<file path="src/rtl/beta_pkg.sv">
// beta_pkg: shared constants and types for the instruction fetch unit.
package beta_pkg;
  localparam logic [31:0] DEF_RESET_VEC   = 32'h8000_0000;
  localparam logic [31:0] DEF_XADDR       = 32'h8000_0008;
  localparam logic [31:0] INST_NOP        = 32'h83FF_F800;
  localparam logic [31:0] INST_BNE_EXCEPT = 32'h77DF_0000;
  typedef enum logic [1:0] {ISSUE, FULL, FLUSH} fetch_state_t;
endpackage

</file>
<file path="src/rtl/fetch_if.sv">
// fetch_if: instruction memory request/acknowledge bus.
interface fetch_if;
  logic        imem_req;
  logic [31:0] imem_addr;
  logic        imem_ack;
  logic [31:0] imem_rdata;
  modport master(output imem_req, imem_addr, input imem_ack, imem_rdata);
  modport slave(input imem_req, imem_addr, output imem_ack, imem_rdata);
endinterface

</file>
<file path="src/rtl/fetch_pc_sel.sv">
// fetch_pc_sel: next fetch PC priority mux (except > taken > stall > sequential).
module fetch_pc_sel
  import beta_pkg::*;
#(
  parameter logic [31:0] XADDR = DEF_XADDR
) (
  input  logic        except,
  input  logic        op_jmp,
  input  logic        op_beq,
  input  logic        op_bne,
  input  logic        zr,
  input  logic        stall,
  input  logic [31:0] fpc,
  input  logic [31:0] j_addr,
  input  logic [31:0] br_addr,
  output logic        redirect,
  output logic [31:0] npc
);
  logic taken;
  always_comb begin
    taken    = op_jmp | (op_beq & zr) | (op_bne & ~zr);
    redirect = except | taken;
    // JMP may clear the supervisor bit but never set it
    npc = except ? XADDR :
          op_jmp ? {fpc[31] & j_addr[31], j_addr[30:2], 2'b00} :
          taken  ? {br_addr[31:2], 2'b00} :
          stall  ? fpc : fpc + 32'd4;
  end
endmodule

</file>
<file path="src/rtl/fetch.sv">
// fetch: instruction fetch FSM with one-entry hold buffer and redirect flushing.
module fetch
  import beta_pkg::*;
#(
  parameter logic [31:0] RESET_VEC = DEF_RESET_VEC,
  parameter logic [31:0] XADDR     = DEF_XADDR
) (
  input  logic        clk,
  input  logic        rst,
  fetch_if.master     imem,
  input  logic        stall,
  input  logic        except,
  input  logic        op_jmp,
  input  logic        op_beq,
  input  logic        op_bne,
  input  logic        zr,
  input  logic [31:0] j_addr,
  input  logic [31:0] br_addr,
  output logic [31:0] pc_out,
  output logic [31:0] ir_out,
  output logic        ir_valid
);
  fetch_state_t state_q, state_d;
  logic [31:0] fpc_q, fpc_d, addr_q, addr_d, hold_q, hold_d, pc_q, pc_d, ir_q, ir_d, npc;
  logic v_q, v_d, req_q, req_d, ack, redirect;

  fetch_pc_sel #(.XADDR(XADDR)) u_pc_sel (
    .except(except), .op_jmp(op_jmp), .op_beq(op_beq), .op_bne(op_bne), .zr(zr),
    .stall(stall), .fpc(fpc_q), .j_addr(j_addr), .br_addr(br_addr),
    .redirect(redirect), .npc(npc)
  );

  assign req_d          = ~rst & (state_q != FULL);
  assign imem.imem_req  = req_d;
  assign imem.imem_addr = addr_q;
  // an ack in the cycle a request first rises belongs to an abandoned request
  assign ack      = imem.imem_ack & req_q & (state_q != FULL);
  assign pc_out   = pc_q;
  assign ir_out   = ir_q;
  assign ir_valid = v_q;

  always_comb begin
    state_d = state_q;
    fpc_d   = fpc_q;
    hold_d  = hold_q;
    pc_d    = pc_q;
    ir_d    = stall ? ir_q : INST_NOP;
    v_d     = v_q & stall;
    if (redirect) begin
      fpc_d   = npc;
      ir_d    = INST_NOP;
      v_d     = 1'b0;
      state_d = (state_q != FULL && !ack) ? FLUSH : ISSUE;
    end else if (state_q == ISSUE && ack && stall) begin
      hold_d  = imem.imem_rdata;
      state_d = FULL;
    end else if ((state_q == ISSUE && ack) || (state_q == FULL && !stall)) begin
      ir_d    = (state_q == FULL) ? hold_q : imem.imem_rdata;
      pc_d    = npc;
      v_d     = 1'b1;
      fpc_d   = npc;
      state_d = ISSUE;
    end else if (state_q == FLUSH && ack) begin
      state_d = ISSUE;
    end
    addr_d = (state_d == ISSUE) ? fpc_d : addr_q;
  end

  always_ff @(posedge clk) begin
    if (rst) begin
      state_q <= ISSUE;
      fpc_q   <= RESET_VEC;
      addr_q  <= RESET_VEC;
      hold_q  <= '0;
      pc_q    <= '0;
      ir_q    <= INST_NOP;
      v_q     <= 1'b0;
      req_q   <= 1'b0;
    end else begin
      state_q <= state_d;
      fpc_q   <= fpc_d;
      addr_q  <= addr_d;
      hold_q  <= hold_d;
      pc_q    <= pc_d;
      ir_q    <= ir_d;
      v_q     <= v_d;
      req_q   <= req_d;
    end
  end
endmodule

</file>
<file path="src/flat_wrapper.sv">
// flat-port wrapper written by rule: the top's interface ports become plain ports
module fetch_flat import beta_pkg::*;
#(
  parameter logic [31:0] RESET_VEC = DEF_RESET_VEC,
  parameter logic [31:0] XADDR     = DEF_XADDR
)
  (clk, rst, stall, except, op_jmp, op_beq, op_bne, zr, j_addr, br_addr, pc_out, ir_out, ir_valid, imem_imem_req, imem_imem_addr, imem_imem_ack, imem_imem_rdata);
  fetch_if imem_i ();
  input  logic clk;
  input  logic rst;
  input  logic stall;
  input  logic except;
  input  logic op_jmp;
  input  logic op_beq;
  input  logic op_bne;
  input  logic zr;
  input  logic [31:0] j_addr;
  input  logic [31:0] br_addr;
  output logic [31:0] pc_out;
  output logic [31:0] ir_out;
  output logic ir_valid;
  output wire logic [$bits(imem_i.imem_req)-1:0] imem_imem_req;
  output wire logic [$bits(imem_i.imem_addr)-1:0] imem_imem_addr;
  input wire logic [$bits(imem_i.imem_ack)-1:0] imem_imem_ack;
  input wire logic [$bits(imem_i.imem_rdata)-1:0] imem_imem_rdata;
  assign imem_imem_req = imem_i.imem_req;
  assign imem_imem_addr = imem_i.imem_addr;
  assign imem_i.imem_ack = imem_imem_ack;
  assign imem_i.imem_rdata = imem_imem_rdata;
  fetch #(.RESET_VEC(RESET_VEC), .XADDR(XADDR)) u_core (.clk(clk), .rst(rst), .imem(imem_i), .stall(stall), .except(except), .op_jmp(op_jmp), .op_beq(op_beq), .op_bne(op_bne), .zr(zr), .j_addr(j_addr), .br_addr(br_addr), .pc_out(pc_out), .ir_out(ir_out), .ir_valid(ir_valid));
endmodule
</file>
<file path="config.mk">
export PLATFORM = ihp-sg13g2
export DESIGN_NAME = fetch_flat
export DESIGN_NICKNAME = d
export VERILOG_FILES = /design/src/rtl/beta_pkg.sv /design/src/rtl/fetch_if.sv /design/src/rtl/fetch_pc_sel.sv /design/src/rtl/fetch.sv /design/src/flat_wrapper.sv
export SDC_FILE = /design/constraint.sdc
export NUM_CORES = 1
export LEC_CHECK = 0
export ABC_AREA = 1
export ABC_CLOCK_PERIOD_IN_PS = 2000
export BUFFER_PORTS_ARGS = -buffer_cell sg13g2_buf_2
export CORE_ASPECT_RATIO = 0.5
export CORE_MARGIN = 35
export CORE_UTILIZATION = 45
export DETAILED_ROUTE_END_ITERATION = 12
export HOLD_SLACK_MARGIN = 0.06
export PLACE_DENSITY_LB_ADDON = 0.25
export SETUP_SLACK_MARGIN = 0.05
export SLEW_MARGIN = 20
export SYNTH_ARGS = -nofsm -noshare
export SYNTH_HDL_FRONTEND = slang
export SYNTH_HIERARCHICAL = 1
export SYNTH_SLANG_ARGS = --single-unit
</file>
<file path="constraint.sdc">
create_clock -name clk -period 2 [get_ports clk]
set_input_delay 0.4 -clock clk [delete_from_list [all_inputs] [get_ports clk]]
set_output_delay 0.4 -clock clk [all_outputs]
set_load 0.1 [all_outputs]
</file>
==> results of run 1 <==
==> timing repair <==
| item | 4_1_cts | 5_1_grt |
|---|---|---|
| endpoints found under the setup margin | 4 | 34 |
| setup buffers | 9 | 18 |
| pin swaps | 2 | 19 |
| gates resized for setup | 1 | 33 |
==> power groups by stage <==
stage / sequential [µW] / combinational (µW) / clock (µW)
after floorplan: 4790 / 433 / 0
final: 4560 / 900 / 3480
after detailed placement: 4600 / 883 / 0
after CTS: 4560 / 889 / 3520
after global routing: 4570 / 978 / 3660
after global placement: 4590 / 870 / 0
==> final timing paths <==
kind	cells past startpoint	startpoint	to
worst max-delay path	18	u_core/fpc_q[4]	u_core/imem.imem_addr[25]
worst min-delay path	2	rst	u_core/fpc_q[29]
worst max register to register	18	u_core/fpc_q[4]	u_core/imem.imem_addr[25]
worst min register to register	2	u_core/hold_q[23]	u_core/hold_q[23]
==> cells in the mapped netlist <==
library cell / number
nor2_2: 32
nand2b_1: 8
buf_2: 16
xor2_1: 3
buf_1: 24
a21o_1: 1
tiehi: 1
dfrbpq_1: 164
nand3_1: 69
a22oi_1: 22
inv_2: 4
a21oi_2: 1
inv_1: 135
and3_1: 2
nor2b_2: 32
nor3_2: 3
nand3b_1: 1
buf_16: 1
and4_1: 1
nand2_2: 64
a221oi_1: 6
nand4_1: 9
nor2b_1: 5
nor2_1: 22
xnor2_1: 2
inv_4: 3
nand2b_2: 1
nor4_1: 6
buf_4: 11
nor3_1: 5
mux2_1: 1
o21ai_1: 131
a21oi_1: 122
nand2_1: 199
buf_8: 18
==> cells by family (layout without fill, tap and decap cells) <==
family          after synthesis  count (layout)  synth area share
mux                           1               1           0.00109
xor+xnor                      5               5           0.00436
simple gates                459             459             0.248
other cells                   1             164          0.000436
flops                       164             164             0.483
compound gates              283             283             0.159
buf+inv                     212             555             0.105
==> stage by stage <==
stage          std cells  cell area [µm²]  TNS [ns]  hold slack (ns)
2_1_floorplan       1288            17900   -0.0582            0.265
3_3_place_gp        1560            19900    -0.733            0.276
3_5_place_dp        1560            19900     -1.37            0.281
4_1_cts             1622            21500         0            0.211
5_1_grt             1631            21700     -1.25            0.222
6_report            1631            21700         0            0.231
==> state kept, by name, summed over array words and instances, names as in the netlist <==
register	flops
u_core/ir_valid	1
u_core/hold_q	32
u_core/req_q	1
u_core/imem.imem_addr	32
u_core/fpc_q	32
u_core/pc_out	32
u_core/state_q	2
u_core/ir_out	32
==> per-layer routing <==
layer | routed length [µm] | global-route usage
Metal3 | 15600 | 0.104
Metal4 | 918 | 0.000420
Metal2 | 24900 | 0.201
Metal5 | 0 | 0
==> layout make-up <==
type,count,area share
tie cells,164,0.0548
multi-input cells,748,0.320
clock inverters,4,0.00100
repair buffers,360,0.147
inverters,142,0.0375
flip-flops and latches,164,0.370
clock buffers,49,0.0693
==> reports/qor.csv, run 1 <==
metric,value,unit
wl_per_cell,25.4,µm
die_y,206,µm
fanout_violations,1,
antenna_found_initial,0,
dieArea,0.0705,mm²
cts.sinks,164,
synthesis.area,0.0167,mm²
internal-power,7180,µW
avgSynthCellArea,14.8,µm²
grt.overflow.total,0,
hpwl,33400,µm
ys_warn_count,5,
cts_tree,done,
mostFrequentLayoutCell,buf_2,
tightest_slew,0.276,ns
grt_pass1_vias,8776,
seq_power_share,0.510,
synth_top_area_frac,0.483,
port_buffers,198,
cpMostUsedCell,nand2_2,
diodes,0,
skew,0.00781,ns
synthCells,1125,
hold_path_class,in -> reg,
final_net_count,1734,
htreeDepth,5,
critPathRequiredTime,2.25,ns
irDropWorstVdd,6.87,mV
root_buffer,buf_8,
finalPower,8940,µW
period_share,0.968,
ioPinCount,203,
die_x,342,µm
violations,fanout limit,
grt_use_total,0.0738,
multi_input_area,0.00695,mm²
p_comb_frac,0.101,
max_cap_violations,0,
crit_fanout,4,
drive_gt1_frac,0.272,
power_density,412,mW/mm²
start_util,0.463,
cts_max_path_buffers,3,
viasPerCell,5.36,
cts_buffers,49,
cts_hold_buf,0,
vias,8744,
maxSlewViolCount,0,
finalWirelength,41400,µm
core-area,0.0359,mm²
post-route-util,0.604,
drt_iter0_markers,498,
rows,35,
fmax,0.516,GHz
max-slew-margin-rel,0.890,
path_cells,nand2_2 > nor2b_2 > nand3_1 > buf_2 > nor3_2 > nand4_1 > nor3_2 > nand3_1 > buf_1 > inv_2 > nand4_1 > nand2_1 > nand2_1 > a21oi_2 > nand2_2 > nand2_2 > nor2b_2 > nor2_2,
drc_errors,0,
final_cell_mix,"216 x buf_2, 189 x nand2_1, 164 x tiehi",
synth_area_leaders,"dfrbpq_1 48%, nand2_1 8.7%, o21ai_1 7.1%, a21oi_1 6.6%, inv_1 4.4%",
cp_slowest_cell,dfrbpq_2,
power.leakage,1.02,µW
crit_type,reg -> reg,
synth_largest_area_cell,dfrbpq_1,
taps,0,
synth-seq-cells,164,
setup_ws,0.0631,ns
sw_frac_of_total,0.197,
min_period,1.94,ns
finalHoldViolations,0,
dr.pass1.iters,5,
clk_latency,0.37,ns
arrival,2.18,ns
ys_seq_area_frac,0.483,
grt_pass1_wl,61300,µm
endpoint_kind,flip-flop,
clk_pin_slew_worst_paths,0.03,ns
power.switching,1760,µW
grt_max_degree,17,
cp-start-kind,flip-flop,
rrSetupSlack,0.06,ns
cp.buffers_inverters,3,
max_stage_delay,0.20,ns
seqCellArea,0.00804,mm²
ys_types,35,
globalplace.congestion,0.540,
postRouteAntennaNets,0,
finalSetupViolations,0,
grt_setup_unrepaired,true,
cp_top_family,simple AND/OR/NAND/NOR gates,
synthToLayoutAreaGrowth,30.4,%
status,"complete, but fails checks",
n_fill_cell,1961,
preCtsSetupSlack,-0.130,ns
clkPwrFrac,0.389,
Note: power is estimated with default switching activity, not from simulation.
==> run 2: changes to the inputs <==
BUFFER_PORTS_ARGS = not set   (was -buffer_cell sg13g2_buf_2)
DONT_BUFFER_PORTS = 1   (was not set)
==> reports/qor.csv, run 2 (same netlist as run 1, synthesis figures left out) <==
metric,value,unit,change
status,"complete, but fails checks",,unchanged
violations,fanout limit,,unchanged
rrSetupSlack,0.13,ns,was 0.06 ns
irDropWorstVdd,10.8,mV,was 6.87 mV
grt_setup_unrepaired,true,,unchanged
drive_gt1_frac,0.157,,was 0.272
mostFrequentLayoutCell,nand2_1,,was buf_2
port_buffers,0,,was 198
cts_max_path_buffers,3,,unchanged
max-slew-margin-rel,0.803,,was 0.890
postRouteAntennaNets,0,,unchanged
hpwl,31900,µm,was 33400 µm
rows,35,,unchanged
cts_buffers,49,,unchanged
hold_path_class,in -> reg,,unchanged
taps,0,,unchanged
start_util,0.463,,unchanged
vias,7877,,was 8744
globalplace.congestion,0.545,,was 0.540
antenna_found_initial,0,,unchanged
finalSetupViolations,0,,unchanged
die_x,342,µm,unchanged
tightest_slew,0.494,ns,was 0.276 ns
finalWirelength,39300,µm,was 41400 µm
grt_max_degree,39,,was 17
ioPinCount,203,,unchanged
dieArea,0.0705,mm²,unchanged
power.leakage,1.11,µW,was 1.02 µW
preCtsSetupSlack,-0.0690,ns,was -0.130 ns
diodes,0,,unchanged
cp-start-kind,flip-flop,,unchanged
dr.pass1.iters,5,,unchanged
cts.sinks,164,,unchanged
clk_pin_slew_worst_paths,0.03,ns,about the same
endpoint_kind,flip-flop,,unchanged
crit_type,reg -> reg,,unchanged
wl_per_cell,27.8,µm,was 25.4 µm
grt.overflow.total,0,,unchanged
clk_latency,0.37,ns,about the same
power_density,449,mW/mm²,was 412 mW/mm²
critPathRequiredTime,2.24,ns,was 2.25 ns
final_cell_mix,"191 x nand2_1, 164 x tiehi, 159 x dfrbpq_1",,"was 216 x buf_2, 189 x nand2_1, 164 x tiehi"
holdWs,0.0970,ns,was 0.231 ns
core-area,0.0359,mm²,unchanged
finalHoldViolations,0,,unchanged
htreeDepth,5,,unchanged
viasPerCell,5.57,,was 5.36
crit_fanout,3,,was 4
setup_ws,0.125,ns,was 0.0631 ns
fanout_violations,1,,unchanged
grt_pass1_vias,7991,,was 8776
drt_iter0_markers,360,,was 498
min_period,1.87,ns,was 1.94 ns
hold_depth,1,,was 2
fmax,0.533,GHz,was 0.516 GHz
die_y,206,µm,unchanged
period_share,0.937,,was 0.968
finalPower,8790,µW,was 8940 µW
arrival,2.12,ns,was 2.18 ns
grt_use_total,0.0704,,was 0.0738
max_cap_violations,0,,unchanged
drc_errors,0,,unchanged
r2r_cells,15,,was 18
grt_pass1_wl,57500,µm,was 61300 µm
root_buffer,buf_8,,unchanged
maxSlewViolCount,0,,unchanged
synthToLayoutAreaGrowth,17.7,%,was 30.4%
final_net_count,1517,,was 1734
cts_tree,done,,unchanged
skew,0.00984,ns,was 0.00781 ns
run 2: cell count changes in the layout (fill, tap and decap cells not counted), moves of 3 or more:
| cell | before | now |
|---|---|---|
| buf_2 | 216 | 10 |
| buf_1 | 134 | 128 |
| a21oi_1 | 115 | 120 |
| a21oi_2 | 8 | 3 |
| buf_8 | 39 | 35 |
| inv_1 | 135 | 138 |
| inv_2 | 7 | 4 |
run 2: per-stage QoR:
stage	TNS [ns]	util	std cells	cell area (µm²)
after CTS	0	0.542	1403	19500
after floorplan	-0.0582	-	1288	17900
after global placement	-0.0247	0.499	1348	17900
final	0	0.545	1414	19600
after detailed placement	-0.366	0.499	1349	17900
after global routing	-0.0342	0.545	1414	19600
run 2: worst paths after layout:
kind	startpoint	to
worst max-delay path	u_core/fpc_q[5]	u_core/fpc_q[24]
worst min-delay path	rst	u_core/fpc_q[25]
worst max register to register	u_core/fpc_q[5]	u_core/fpc_q[24]
worst min register to register	u_core/hold_q[25]	u_core/hold_q[25]
run 2: final cells by class:
| type | count | area [µm²] |
|---|---|---|
| Clock buffer | 49 | 1500 |
| Clock inverter | 4 | 21.8 |
| Fill cell | 2070 | 16400 |
| Inverter | 142 | 809 |
| Multi-Input combinational cell | 748 | 6910 |
| Sequential cell | 164 | 8040 |
| Tie cell | 164 | 1190 |
| Timing Repair Buffer | 143 | 1110 |
run 2: layer usage:
layer	vias up	GRT usage	share of wire	wire [µm]
Metal5	-	0	0	0
Metal4	0	0	0.023	906
Metal3	126	0.104	0.40	15600
Metal2	3547	0.186	0.58	22800
Metal1	4204	-	-	-
run 2: where the power goes:
group | total, µW | internal, µW | switching, µW
Clock | 3490 | 2380 | 1110
Combinational | 513 | 190 | 323
Sequential | 4790 | 4520 | 267
Total | 8790 | 7090 | 1700
run 2: worst max-delay path: stages (launching register included):
cell and delay (ns):
dfrbpq_2 0.20, nand2_2 0.06, nor2b_2 0.06, nand3_1 0.14, nor2_1 0.11, nand4_1 0.16, nor2_2 0.10, nand4_1 0.15
nor2_2 0.13, nand4_1 0.15, nand2_1 0.07, nand3_1 0.09, o21ai_1 0.08, nand2_1 0.10, buf_1 0.10, a21oi_2 0.06
run 2: what timing repair did:
item,4_1_cts,5_1_grt
gates resized for setup,0,14
endpoints found under the hold margin,0,0
setup buffers,1,11
pin swaps,2,9
hold buffers,0,0
endpoints found under the setup margin,1,25
==> run 3: changes to the inputs <==
CORE_UTILIZATION = 42   (was 45)
==> reports/qor.csv, run 3 (same netlist as run 1, synthesis figures left out) <==
metric,value,unit,change
min_from,rst,,unchanged
final_cell_mix,"184 x nand2_1, 164 x tiehi, 159 x dfrbpq_1",,"was 191 x nand2_1, 164 x tiehi, 159 x dfrbpq_1"
hpwl,32500,µm,was 31900 µm
fanout_violations,1,,unchanged
vias,8146,,was 7877
diodes,0,,unchanged
endpoint_kind,flip-flop,,unchanged
drive_gt1_frac,0.174,,was 0.157
clk_pin_slew_worst_paths,0.02,ns,was 0.03 ns
preCtsSetupSlack,-0.127,ns,was -0.0690 ns
start_util,0.435,,was 0.463
crit_fanout,4,,was 3
grt_use_total,0.0686,,was 0.0704
crit_type,reg -> reg,,unchanged
cts.sinks,164,,unchanged
period_share,0.989,,was 0.937
die_y,211,µm,was 206 µm
fmax,0.506,GHz,was 0.533 GHz
seqCellArea,0.00804,mm²,unchanged
drt_iter0_markers,420,,was 360
postRouteAntennaNets,0,,unchanged
maxSlewViolCount,0,,unchanged
place_inst,1347,,was 1349
layout.cells.non_filler,1442,,was 1414
dieArea,0.0741,mm²,was 0.0705 mm²
status,"complete, but fails checks",,unchanged
root_buffer,buf_16,,was buf_8
stdcell_area,0.0206,mm²,was 0.0196 mm²
critPathRequiredTime,2.16,ns,was 2.24 ns
max_cap_violations,0,,unchanged
hold_path_class,in -> reg,,unchanged
grt_pass1_vias,8043,,was 7991
n_fill_cell,2154,,was 2070
skew,0.00774,ns,was 0.00984 ns
cp-start-kind,flip-flop,,unchanged
dr.pass1.iters,5,,unchanged
core-area,0.0383,mm²,was 0.0359 mm²
grt.overflow.total,0,,unchanged
htreeDepth,5,,unchanged
clk_latency,0.29,ns,was 0.37 ns
cts_tree,done,,unchanged
rows,36,,was 35
tightest_slew,0.529,ns,was 0.494 ns
max-slew-margin-rel,0.789,,was 0.803
power_density,493,mW/mm²,was 449 mW/mm²
antenna_found_initial,0,,unchanged
grt_setup_unrepaired,true,,unchanged
die_x,352,µm,was 342 µm
wl_per_cell,28.0,µm,was 27.8 µm
irDropWorstVdd,9.29,mV,was 10.8 mV
setup_ws,0.0222,ns,was 0.125 ns
ioPinCount,203,,unchanged
grt_pass1_wl,58500,µm,was 57500 µm
finalWirelength,40400,µm,was 39300 µm
min_period,1.98,ns,was 1.87 ns
violations,fanout limit,,unchanged
cts_buffers,49,,unchanged
arrival,2.14,ns,was 2.12 ns
rrSetupSlack,0.02,ns,was 0.13 ns
holdWs,0.186,ns,was 0.0970 ns
mostFrequentLayoutCell,nand2_1,,unchanged
synthToLayoutAreaGrowth,24.0,%,was 17.7%
power.leakage,1.23,µW,was 1.11 µW
dpl_cell_area,0.0180,mm²,was 0.0179 mm²
taps,0,,unchanged
grt_max_degree,39,,unchanged
globalplace.congestion,0.536,,was 0.545
startpoint,u_core/fpc_q[2],,was u_core/fpc_q[5]
final_net_count,1545,,was 1517
drc_errors,0,,unchanged
cts_max_path_buffers,3,,unchanged
multi_input_area,0.00696,mm²,was 0.00691 mm²
finalPower,10200,µW,was 8790 µW
finalSetupViolations,0,,unchanged
rr_startpoint,u_core/fpc_q[2],,was u_core/fpc_q[5]
finalHoldViolations,0,,unchanged
port_buffers,0,,unchanged
viasPerCell,5.65,,was 5.57
run 3: cell count changes in the layout (fill, tap and decap cells not counted), moves of 4 or more:
| cell | previous run | this run |
|---|---|---|
| nand2_2 | 72 | 79 |
| buf_1 | 128 | 142 |
| inv_2 | 4 | 8 |
| inv_1 | 138 | 134 |
| buf_8 | 35 | 5 |
| buf_2 | 10 | 19 |
| buf_16 | 16 | 49 |
| nand2_1 | 191 | 184 |
run 3: per-stage QoR:
step           TNS, ns   util
2_1_floorplan  -0.0582      -
3_5_place_dp    -0.820  0.470
5_1_grt          -1.17  0.539
6_report             0  0.539
4_1_cts              0  0.531
3_3_place_gp   -0.0616  0.470
run 3: worst paths after layout:
| check | end | depth (start not counted) |
|---|---|---|
| setup / recovery | u_core/fpc_q[24] | 16 |
| hold / removal | u_core/req_q | 1 |
| setup reg to reg | u_core/fpc_q[24] | 16 |
| hold reg to reg | u_core/hold_q[16] | 2 |
run 3: per-layer routing:
layer / global-route usage / wire [µm]
Metal2: 0.180 / 23400
Metal3: 0.102 / 15900
Metal4: 0 / 1100
Metal5: 0 / 21
run 3: critical path: stages, from the launching register on:
cell and delay [ns]:
dfrbpq_2 0.20, nand2_2 0.07, nor2b_2 0.07, nand3_1 0.15, buf_1 0.11, nor2_2 0.07
nand4_1 0.17, nor2_1 0.12, nand4_1 0.16, nor2_2 0.12, nand4_1 0.13, nand2_1 0.07
nand3_1 0.10, o21ai_1 0.09, nand2_2 0.08, buf_2 0.09, a21oi_2 0.06
run 3: repair_timing:
action | CTS | global route
setup buffers | 10 | 39
endpoints found under the setup margin | 3 | 31
pin swaps | 0 | 27
gates resized for setup | 1 | 32
gates cloned | 0 | 0
hold buffers | 0 | 0
run 3: cell type report:
cell class                 count  area share
clock buffer                  49       0.108
clock inverter                 4     0.00105
inverter                     142      0.0396
multi-input combinational    748       0.337
sequential                   164       0.390
tie                          164      0.0577
timing repair buffer         171      0.0675
run 3: power breakdown:
part / internal [µW] / total [µW] / switching (µW)
Sequential: 4530 / 4790 / 268
Combinational: 196 / 528 / 331
Clock: 3550 / 4850 / 1300
Total: 8270 / 10200 / 1900
